`src/rtl/mvau_thresh_act.sv`:
```
// Multi-threshold activation stage behind the MVAU stream unit.
// Optional output bias: define MVAU_ACT_BIAS_EN (adds ACT_BIAS).
module mvau_thresh_act #(
    parameter int PE    = 2,
    parameter int NF    = 2,
    parameter int TA    = 16,
    parameter int TOUT  = 2,
    parameter int NF_BW = (NF > 1) ? $clog2(NF) : 1,
    parameter int PE_BW = (PE > 1) ? $clog2(PE) : 1,
    parameter int NT_BW = TOUT
`ifdef MVAU_ACT_BIAS_EN
    ,
    parameter int ACT_BIAS = 0
`endif
) (
    input  logic                 clk,
    input  logic                 rst_n,
    input  logic                 in_v,
    input  logic [PE*TA-1:0]     in,
    input  logic                 thr_we,
    input  logic [NF_BW-1:0]     thr_nf,
    input  logic [PE_BW-1:0]     thr_pe,
    input  logic [NT_BW-1:0]     thr_idx,
    input  logic [TA-1:0]        thr_wdata,
    output logic                 out_v,
    output logic [PE*TOUT-1:0]   out
);

    localparam int NT = (1 << TOUT) - 1;

    logic [NF_BW-1:0]      nf_cnt_q, nf_cnt_d;
    logic                  s1_v_q, s1_v_d;
    logic [PE*TA-1:0]      s1_acc_q, s1_acc_d;
    logic [NF_BW-1:0]      s1_nf_q, s1_nf_d;
    logic                  out_v_q, out_v_d;
    logic [PE*TOUT-1:0]    out_q, out_d;
    logic [TA-1:0]         thr_q [NF][PE][NT];
    logic [TA-1:0]         thr_d [NF][PE][NT];
    logic                  thr_ok;
    logic [TOUT-1:0]       cnt [PE];
    logic [TA-1:0]         acc [PE];

    // Fold counter advances per accepted beat and wraps at NF-1.
    always_comb begin
        nf_cnt_d = nf_cnt_q;
        if (in_v) begin
            if (nf_cnt_q == NF_BW'(NF - 1)) begin
                nf_cnt_d = '0;
            end else begin
                nf_cnt_d = nf_cnt_q + NF_BW'(1);
            end
        end
    end

    // Stage 1 captures the beat and tags it with its fold.
    always_comb begin
        s1_v_d   = in_v;
        s1_acc_d = s1_acc_q;
        s1_nf_d  = s1_nf_q;
        if (in_v) begin
            s1_acc_d = in;
            s1_nf_d  = nf_cnt_q;
        end
    end

    // Threshold table write; out-of-range addresses are dropped.
    always_comb begin
        thr_d  = thr_q;
        thr_ok = (int'(thr_nf) < NF) && (int'(thr_pe) < PE)
                 && (int'(thr_idx) < NT);
        if (thr_we && thr_ok) begin
            thr_d[thr_nf][thr_pe][thr_idx] = thr_wdata;
        end
    end

    // Stage 2 counts thresholds met by each lane's accumulator.
    always_comb begin
        out_v_d = s1_v_q;
        out_d   = out_q;
        for (int p = 0; p < PE; p++) begin
            acc[p] = s1_acc_q[p*TA +: TA];
            cnt[p] = '0;
            for (int i = 0; i < NT; i++) begin
                if ($signed(acc[p]) >= $signed(thr_q[s1_nf_q][p][i])) begin
                    cnt[p] = cnt[p] + TOUT'(1);
                end
            end
            if (s1_v_q) begin
`ifdef MVAU_ACT_BIAS_EN
                out_d[p*TOUT +: TOUT] = cnt[p] + TOUT'(ACT_BIAS);
`else
                out_d[p*TOUT +: TOUT] = cnt[p];
`endif
            end
        end
    end

    // Pipeline and fold state, cleared on reset.
    always_ff @(posedge clk or negedge rst_n) begin
        if (!rst_n) begin
            nf_cnt_q <= '0;
            s1_v_q   <= 1'b0;
            s1_acc_q <= '0;
            s1_nf_q  <= '0;
            out_v_q  <= 1'b0;
            out_q    <= '0;
        end else begin
            nf_cnt_q <= nf_cnt_d;
            s1_v_q   <= s1_v_d;
            s1_acc_q <= s1_acc_d;
            s1_nf_q  <= s1_nf_d;
            out_v_q  <= out_v_d;
            out_q    <= out_d;
        end
    end

    // Threshold storage keeps its contents across reset.
    always_ff @(posedge clk) begin
        thr_q <= thr_d;
    end

    assign out_v = out_v_q;
    assign out   = out_q;

endmodule

```
`config.mk`:
```
export PLATFORM = asap7
export DESIGN_NAME = mvau_thresh_act
export DESIGN_NICKNAME = d
export VERILOG_FILES = /design/src/rtl/mvau_thresh_act.sv
export SDC_FILE = /design/constraint.sdc
export NUM_CORES = 1
export LEC_CHECK = 0
export BUFFER_PORTS_ARGS = -buffer_cell BUFx4_ASAP7_75t_R
export CAP_MARGIN = 10
export CORE_UTILIZATION = 40
export CORNER = BC
export CTS_BUF_LIST = BUFx8_ASAP7_75t_R
export DETAILED_ROUTE_END_ITERATION = 10
export GPL_ROUTABILITY_DRIVEN = 0
export PLACE_DENSITY = 0.66
export RECOVER_POWER = 50
export SLEW_MARGIN = 20
export SYNTH_ARGS = -nofsm -noshare
export SYNTH_HDL_FRONTEND = slang
export SYNTH_SLANG_ARGS = --single-unit
```
`constraint.sdc`:
```
# times in ps, capacitances in fF
create_clock -name clk -period 540 [get_ports clk]
set_clock_uncertainty 5 [all_clocks]
set_input_delay 27 -clock clk [delete_from_list [all_inputs] [get_ports clk]]
set_output_delay 27 -clock clk [all_outputs]
set_load 10 [all_outputs]
```
**After elaboration in Yosys (flattened, before gate mapping)**

Index checks and enable logic that the tools add are counted.

- Bitwise logic cells: 4
- Mux-type cells: 17
- Order comparisons: 14
- Add/subtract/negate cells: 5
- Reduce and logical (&&, ||, !) cells: 4

Operator list:

| cell | number |
|---|---|
| $mux W96 | 4 |
| $bwmux W192 | 1 |
| $demux W96 S1 | 1 |
| $ge A16 B16 Y1 | 6 |
| $demux W48 S1 | 1 |
| $mux W48 | 1 |
| $demux W16 S2 | 1 |
| $mux W16 | 1 |
| $add A2 B1 Y2 const B | 4 |
| $mux W2 | 4 |
| $ge A2 B2 Y1 const B | 3 |
| $not A1 Y2 | 3 |
| $logic_and A1 B1 Y1 | 4 |
| $lt A2 B1 Y1 const B | 2 |
| $ge A3 B3 Y1 const B | 1 |
| $lt A3 B1 Y1 const B | 1 |
| $mux W1 | 3 |
| $not A2 Y3 | 1 |
| $lt A2 B2 Y1 const B | 1 |
| $add A1 B1 Y1 const B | 1 |

- Logic and storage cells: 62
- Flip-flop bits (word level): 232
- Output and inout bits: 5
- Input bits: 56

**Logic depth before layout (Yosys ltp)**

Gate-level depths: netlist of the first run.

- Word-level depth: 10
- Depth in mapped cells: 13
- Depth with buffers taken out: 9

**Worst setup path after synthesis of the first run**

Ideal clock, no wire load.

- Kind: reg2reg
- From: register s1_nf_q
- To: register out_q[2], in the netlist out[2]
- Clock period less this slack: 277.0 ps
- Path buffers: 2
- Library setup time: 14.8 ps
- Slack: 263.0 ps
- Cell stages (with the launch flop): 12
- Data required time: 520.2 ps
- Arrival: 257.3 ps
- Cells stage by stage: DFFASRHQNx1 -> BUFx6f -> BUFx3 -> AND2x2 -> AOI21x1 -> XNOR2x2 -> OR5x1 -> NOR3x1 -> AO221x1 -> AND2x2 -> AND3x1 -> OR5x1

- Word-level cells in the longest chain between the ends: 10
- Elaborated cells between the ends (all ways): 12
- Those cells by class: 2 x add/sub; 3 x order compare; 6 x mux; 1 x bitwise

RTL lines:

| element | RTL line | RTL |
|---|---|---|
| start: declaration | 34 | `logic [NF_BW-1:0] s1_nf_q, s1_nf_d;` |
| start signal: assignment | 111 | `s1_nf_q <= s1_nf_d;` |
| $not A1 Y2 (implied by the code) * | 84 | `if ($signed(acc[p]) >= $signed(thr_q[s1_nf_q][p][i])) begin` |
| $mux W96 (implied by the code) * (3 in a row) | 84 |  |
| $ge A16 B16 Y1 | 84 |  |
| $mux W1 | 84 |  |
| $add A2 B1 Y2 | 85 | `cnt[p] = cnt[p] + TOUT'(1);` |
| $mux W2 | 84 |  |
| $add A2 B1 Y2 | 85 |  |
| $mux W2 * | 84 |  |
| end signal: assignment | 113 | `out_q <= out_d;` |
| end: declaration | 36 | `logic [PE*TOUT-1:0] out_q, out_d;` |

Mark *: on every way between the ends. The rest lies on a longest branch, timed or not. The select of a mux whose other input is x is not followed.
A chain may end at the register's enable or synchronous reset.

**Worst setup path after layout of the first run**

Ends and elaborated chain as after synthesis.

==> results.json, run 1 <==
{
  "outcome": "complete, no violations",
  "die_h_um": 22.8,
  "diodes": 0,
  "crit_arrival_ps": 424,
  "rows": 76,
  "rsz0062_at_grt": "no",
  "place_worst_setup_slack_ps": 194,
  "cts_resized": 0,
  "synth_area_per_cell_um2": 0.135,
  "core_area_um2": 427,
  "use_m2_pct": 20.3,
  "clock_path_buffers": 3,
  "slew_headroom_pct": 23.8,
  "seq_area_frac_synth_pct": 41.0,
  "reg2regPathDepth": 10,
  "grt_max_degree": 106,
  "yosys_warnings": 1,
  "cp_max_fo": 105,
  "grt_use_total_pct": 8.24,
  "num_vias": 11700,
  "cts_tree": "done",
  "required_ps": 584,
  "leakagePower_nw": 115,
  "synth_cell_types": 43,
  "ir_drop_mv": 4.73,
  "grt_busiest_layer": "M2",
  "area.growth.synth_to_final_pct": 12.1,
  "drtIter0Drc": 208,
  "hp-class": "in2async",
  "ctsRootBufferMaster": "BUFx8",
  "post_drt_wl_per_cell_um": 2.23,
  "use_m4_pct": 1.68,
  "ant_nets": 0,
  "layout-drive-gt1-share_pct": 39.0,
  "htree_levels": 1,
  "io_buffers": 60,
  "finish.utilization_pct": 45.6,
  "dieArea_um2": 522,
  "cap_viol_max_count": 0,
  "grt_pass1_wl_mm": 5.63,
  "clk_pin_slew_worst_paths_ps": 13,
  "fp.dieW_um": 22.8,
  "synthArstFlopShare_pct": 17.2,
  "ios": 61,
  "start_kind": "flip-flop",
  "cts.sinks": 232,
  "cts_made_buffers": 27,
  "path_class": "reg2reg",
  "dp_hpwl_mm": 2.35,
  "synth_area_um2": 174,
  "fmax_ghz": 2.63,
  "hold_viol": 0,
  "r2r-end": "out[2]$_DFFE_PN0P_",
  "drv_slew": 0,
  "grt_overflow": 0,
  "drt_wl_total_mm": 3.59,
  "finalSetupTns_ps": 0,
  "r2r_slack_ps": 160,
  "cts_setup_buffers": 0,
  "power_density_mw_per_mm2": 12900,
  "end_kind": "flip-flop",
  "setup_violations": 0,
  "worst_r2r_startpoint": "s1_nf_q$_DFFE_PN0P_",
  "cts_hold_buf": 118,
  "worst_pin_slew_ps": 244,
  "drc_errors": 0,
  "initial_utilization_pct": 40.7,
  "num-nets-final": 1496,
  "syn_inst": 1288,
  "power_mw": 2.52,
  "via_per_inst": 7.28,
  "dr.pass1.iters": 4,
  "grt_pass1_vias": 10600,
  "synth_top_flop_cell": "DFFHQNx1",
  "period_needed_ps": 380,
  "use_m3_pct": 16.4,
  "min_period_over_period_pct": 70.4,
  "clock_latency_ps": 65,
  "fin_ws_ps": 160,
  "ys_ff_latch": 232
}
[flip-flops by register name, indices dropped and copies added, names as in the netlist]
signal    count
thr_q       192
s1_acc_q     32
out           4
nf_cnt_q      1
out_v         1
out_v_d       1
s1_nf_q       1
[per-layer routing]
metal  routed length (µm)  part of all wire, %
M2                   1540                   43
M3                   1690                   47
M4                    275                  7.7
M5                     85                  2.4
M6                      0                    0
M7                      0                    0
[worst max path at each step]
stage,depth (start not counted),to,from
2_1_floorplan,11,out[2]$_DFFE_PN0P_,s1_nf_q$_DFFE_PN0P_
3_3_place_gp,10,out[2]$_DFFE_PN0P_,s1_nf_q$_DFFE_PN0P_
3_5_place_dp,10,out[2]$_DFFE_PN0P_,s1_nf_q$_DFFE_PN0P_
4_1_cts,10,out[2]$_DFFE_PN0P_,s1_nf_q$_DFFE_PN0P_
5_1_grt,10,out[2]$_DFFE_PN0P_,s1_nf_q$_DFFE_PN0P_
6_report,10,out[2]$_DFFE_PN0P_,s1_nf_q$_DFFE_PN0P_
[report_power, final]
group	total (mW)	internal, mW	switching, mW
sequential	0.971	0.851	0.120
combinational	0.997	0.537	0.460
clock	0.548	0.307	0.241
[cell usage in the layout (no fill, tap or decap), types with 8 or more instances in the layout]
cell type      n
OA21x2       122
XNOR2x2       36
BUFx8         36
OA22x2         8
NAND2x1      139
OA211x2       14
AND2x2       126
AOI22x1        9
DFFHQNx1     192
OR3x1         17
NOR2x1       121
DFFASRHQNx1   40
BUFx2        120
MAJx2         15
OR4x1         11
INVx1         48
OR2x2         11
AO221x1        9
TIEHIx1       40
AO21x1       145
BUFx4         58
AOI21x1       69
[worst max-delay path, cell delays in order, from the launching register on]
cell         delay, ps
DFFASRHQNx1         50
BUFx6f              29
AND2x2              47
AO21x1              21
XNOR2x2             23
AND4x1              23
AO211x2             21
AO221x1             26
AND2x2              19
AND3x1              17
OR5x1               16
[stage by stage]
step / hold slack (ps) / instance area, µm² / instances
after global routing: 4.18 / 195 / 1612
final: 6.60 / 195 / 1612
after floorplan: 5.10 / 175 / 1327
after global placement: 35.5 / 179 / 1445
after CTS: 3.81 / 195 / 1612
after detailed placement: 35.6 / 179 / 1445
[synth_stat cells (17+ instances only)]
master | instances | area, µm²
DFFHQNx1 | 192 | 56.0
AO21x1 | 145 | 12.7
NAND2x1 | 139 | 12.2
AND2x2 | 126 | 11.0
OA21x2 | 122 | 12.5
NOR2x1 | 121 | 10.6
BUFx2 | 82 | 5.98
AOI21x1 | 69 | 8.05
DFFASRHQNx1 | 40 | 15.2
INVx1 | 40 | 1.75
XNOR2x2 | 36 | 5.77
OR3x1 | 17 | 1.49
[final cells by class]
class                      instances  area (µm²)
clock buffer                      36        6.30
clock inverter                    13       0.962
fill                            2084         232
inverter                          41        1.82
multi-input combinational        917        93.1
sequential                       232        71.2
tap                              152        4.43
tie                               40        1.75
timing repair buffer             181        15.1
[logic make-up (layout without fill, tap and decap cells)]
family                   Yosys count  after routing  synth area share [%]
flip-flops                       232            232                  41.0
AO/OA/AOI/OAI                    409            409                  25.4
AND/OR/NAND/NOR                  452            452                  23.2
adder cells (fa/ha/maj)           15             15                  1.13
buffers and inverters            138            271                  5.40
other                              1             40                0.0252
XOR/XNOR                          41             41                  3.80
(Power assumes the default switching activity.)
==> run 2: changes to the inputs <==
- PLACE_DENSITY: 0.66 -> 0.68
- clock period: 540 -> 325 ps (I/O delays scaled with it)
==> results.json, run 2 (synthesis results as in run 1) <==
{
  "outcome": "complete, no violations",
  "start_kind": "flip-flop",
  "leakagePower_nw": 118,
  "dr.pass1.iters": 4,
  "required_ps": 367,
  "placed_cell_area_um2": 181,
  "diodes": 0,
  "drt_wl_total_mm": 3.60,
  "via_per_inst": 7.15,
  "slew_headroom_pct": 35.2,
  "critPathTopFamily": "simple AND/OR/NAND/NOR gates",
  "wl_m3_mm": 1.73,
  "period_needed_ps": 315,
  "mostFrequentLayoutCells": "192 x DFFHQNx1, 161 x BUFx2, 145 x AO21x1",
  "dp_hpwl_mm": 2.38,
  "ctsRootBufferMaster": "BUFx8",
  "drt-m2-wl_mm": 1.53,
  "num_vias": 11900,
  "post_drt_wl_per_cell_um": 2.16,
  "hold_viol": 0,
  "path_class": "reg2reg",
  "timing.critical_path.buf_inv": 1,
  "crit_arrival_ps": 357,
  "layout_commonest_cell": "DFFHQNx1",
  "cts_setup_buffers": 0,
  "rows": 76,
  "io_buffers": 60,
  "setup_violations": 0,
  "ant_nets": 0,
  "cp_max_fo": 51,
  "htree_levels": 1,
  "clock_path_buffers": 3,
  "worst_r2r_startpoint": "s1_nf_q$_DFFE_PN0P_",
  "route.m4.wl_um": 258,
  "finalSetupTns_ps": 0,
  "path_cells": "BUFx10, AND2x2, AOI21x1, XNOR2x2, OR5x1, NOR3x1, AO221x1, AND2x2, AND3x1, OR5x1",
  "cp.depth": 10,
  "worst_pin_slew_ps": 207,
  "drc_errors": 0,
  "ir_drop_mv": 8.11,
  "whs_path_depth": 4,
  "max_stage_delay_ps": 55,
  "grt_max_degree": 55,
  "fp.dieW_um": 22.8,
  "cts_tree": "done",
  "area.growth.synth_to_final_pct": 14.1,
  "regArea_um2": 71.2,
  "grt_pass1_wl_mm": 5.72,
  "grt_overflow": 0,
  "rsz0062_at_grt": "no",
  "cap_viol_max_count": 0,
  "dieArea_um2": 522,
  "drtIter0Drc": 240,
  "core_area_um2": 427,
  "die_h_um": 22.8,
  "fmax_ghz": 3.17,
  "cts.sinks": 232,
  "hp-start": "thr_wdata[0]",
  "cpMaxStageDelayCell": "DFFASRHQNx1",
  "cts_made_buffers": 27,
  "hp-class": "in2reg",
  "multi_input_area_um2": 93.1,
  "grt_use_total_pct": 8.32,
  "reg2regPathDepth": 10,
  "power_density_mw_per_mm2": 20800,
  "nFillCells": 2071,
  "drv_slew": 0,
  "r2r_slack_ps": 10,
  "fin_area_um2": 198,
  "initial_utilization_pct": 40.7,
  "clock_latency_ps": 63,
  "largest_reg_flops": 192,
  "grt_pass1_vias": 11100,
  "clk_pin_slew_worst_paths_ps": 12,
  "end_kind": "flip-flop",
  "regMostFlops": "thr_q",
  "cp-startpoint": "s1_nf_q$_DFFE_PN0P_",
  "layout-drive-gt1-share_pct": 40.9,
  "ios": 61,
  "num-nets-final": 1550,
  "min_period_over_period_pct": 97.0
}
[run 2: cell count changes in the layout (fill, tap and decap cells not counted), sizes merged]
cell	change
BUF	+50
CKINVDC	-1
INV	+3
[run 2: worst min-delay path: cells and delay by family]
family	cells	cell delay [ps]
AO/OA/AOI/OAI	1	20
buffers and inverters	3	49
[run 2: layout make-up]
| type | count | area share, % |
|---|---|---|
| multi-input cells | 917 | 47.0 |
| flip-flops and latches | 232 | 35.9 |
| repair buffers | 235 | 9.83 |
| clock buffers | 32 | 2.83 |
| well taps | 152 | 2.24 |
| inverters | 41 | 0.920 |
| tie cells | 40 | 0.883 |
| clock inverters | 15 | 0.375 |
[run 2: per-stage QoR]
| stage | hold slack [ps] | util (%) | power [mW] | setup slack, ps | cells |
|---|---|---|---|---|---|
| after floorplan | -5.65 | - | 3.11 | 48.0 | 1327 |
| after global placement | 24.2 | 42.3 | 3.25 | 18.7 | 1464 |
| after detailed placement | 24.8 | 42.3 | 3.26 | 15.2 | 1464 |
| after CTS | 1.83 | 46.4 | 4.14 | 10.8 | 1664 |
| after global routing | 4.50 | 46.4 | 4.26 | 1.63 | 1664 |
| final | 7.15 | 46.4 | 4.13 | 9.85 | 1664 |
[run 2: what timing repair did]
| item | CTS | global route |
|---|---|---|
| endpoints found under the setup margin | 0 | 1 |
| resized for setup | 0 | 2 |
| hold endpoints to repair | 267 | 0 |
| hold buffers | 153 | 0 |
[run 2: metal layers]
layer  share of wire (%)  GRT usage [%]
M3                    48           16.9
M2                    43           20.3
M4                   7.2           1.53
M5                   2.3           1.70
M6                     0              0
M7                     0              0
[run 2: worst paths after layout]
check	end
worst max-delay path	out[2]$_DFFE_PN0P_
worst min register to register	thr_q[133]$_DFFE_PP_
worst min-delay path	thr_q[64]$_DFFE_PP_
worst max register to register	out[2]$_DFFE_PN0P_
max in group asynchronous	s1_acc_q[7]$_DFFE_PN0P_
min in group asynchronous	s1_acc_q[27]$_DFFE_PN0P_
[run 2: power breakdown]
| group | switching, mW | internal [mW] | total, mW |
|---|---|---|---|
| Sequential | 0.197 | 1.41 | 1.61 |
| Combinational | 0.772 | 0.900 | 1.67 |
| Clock | 0.387 | 0.454 | 0.841 |
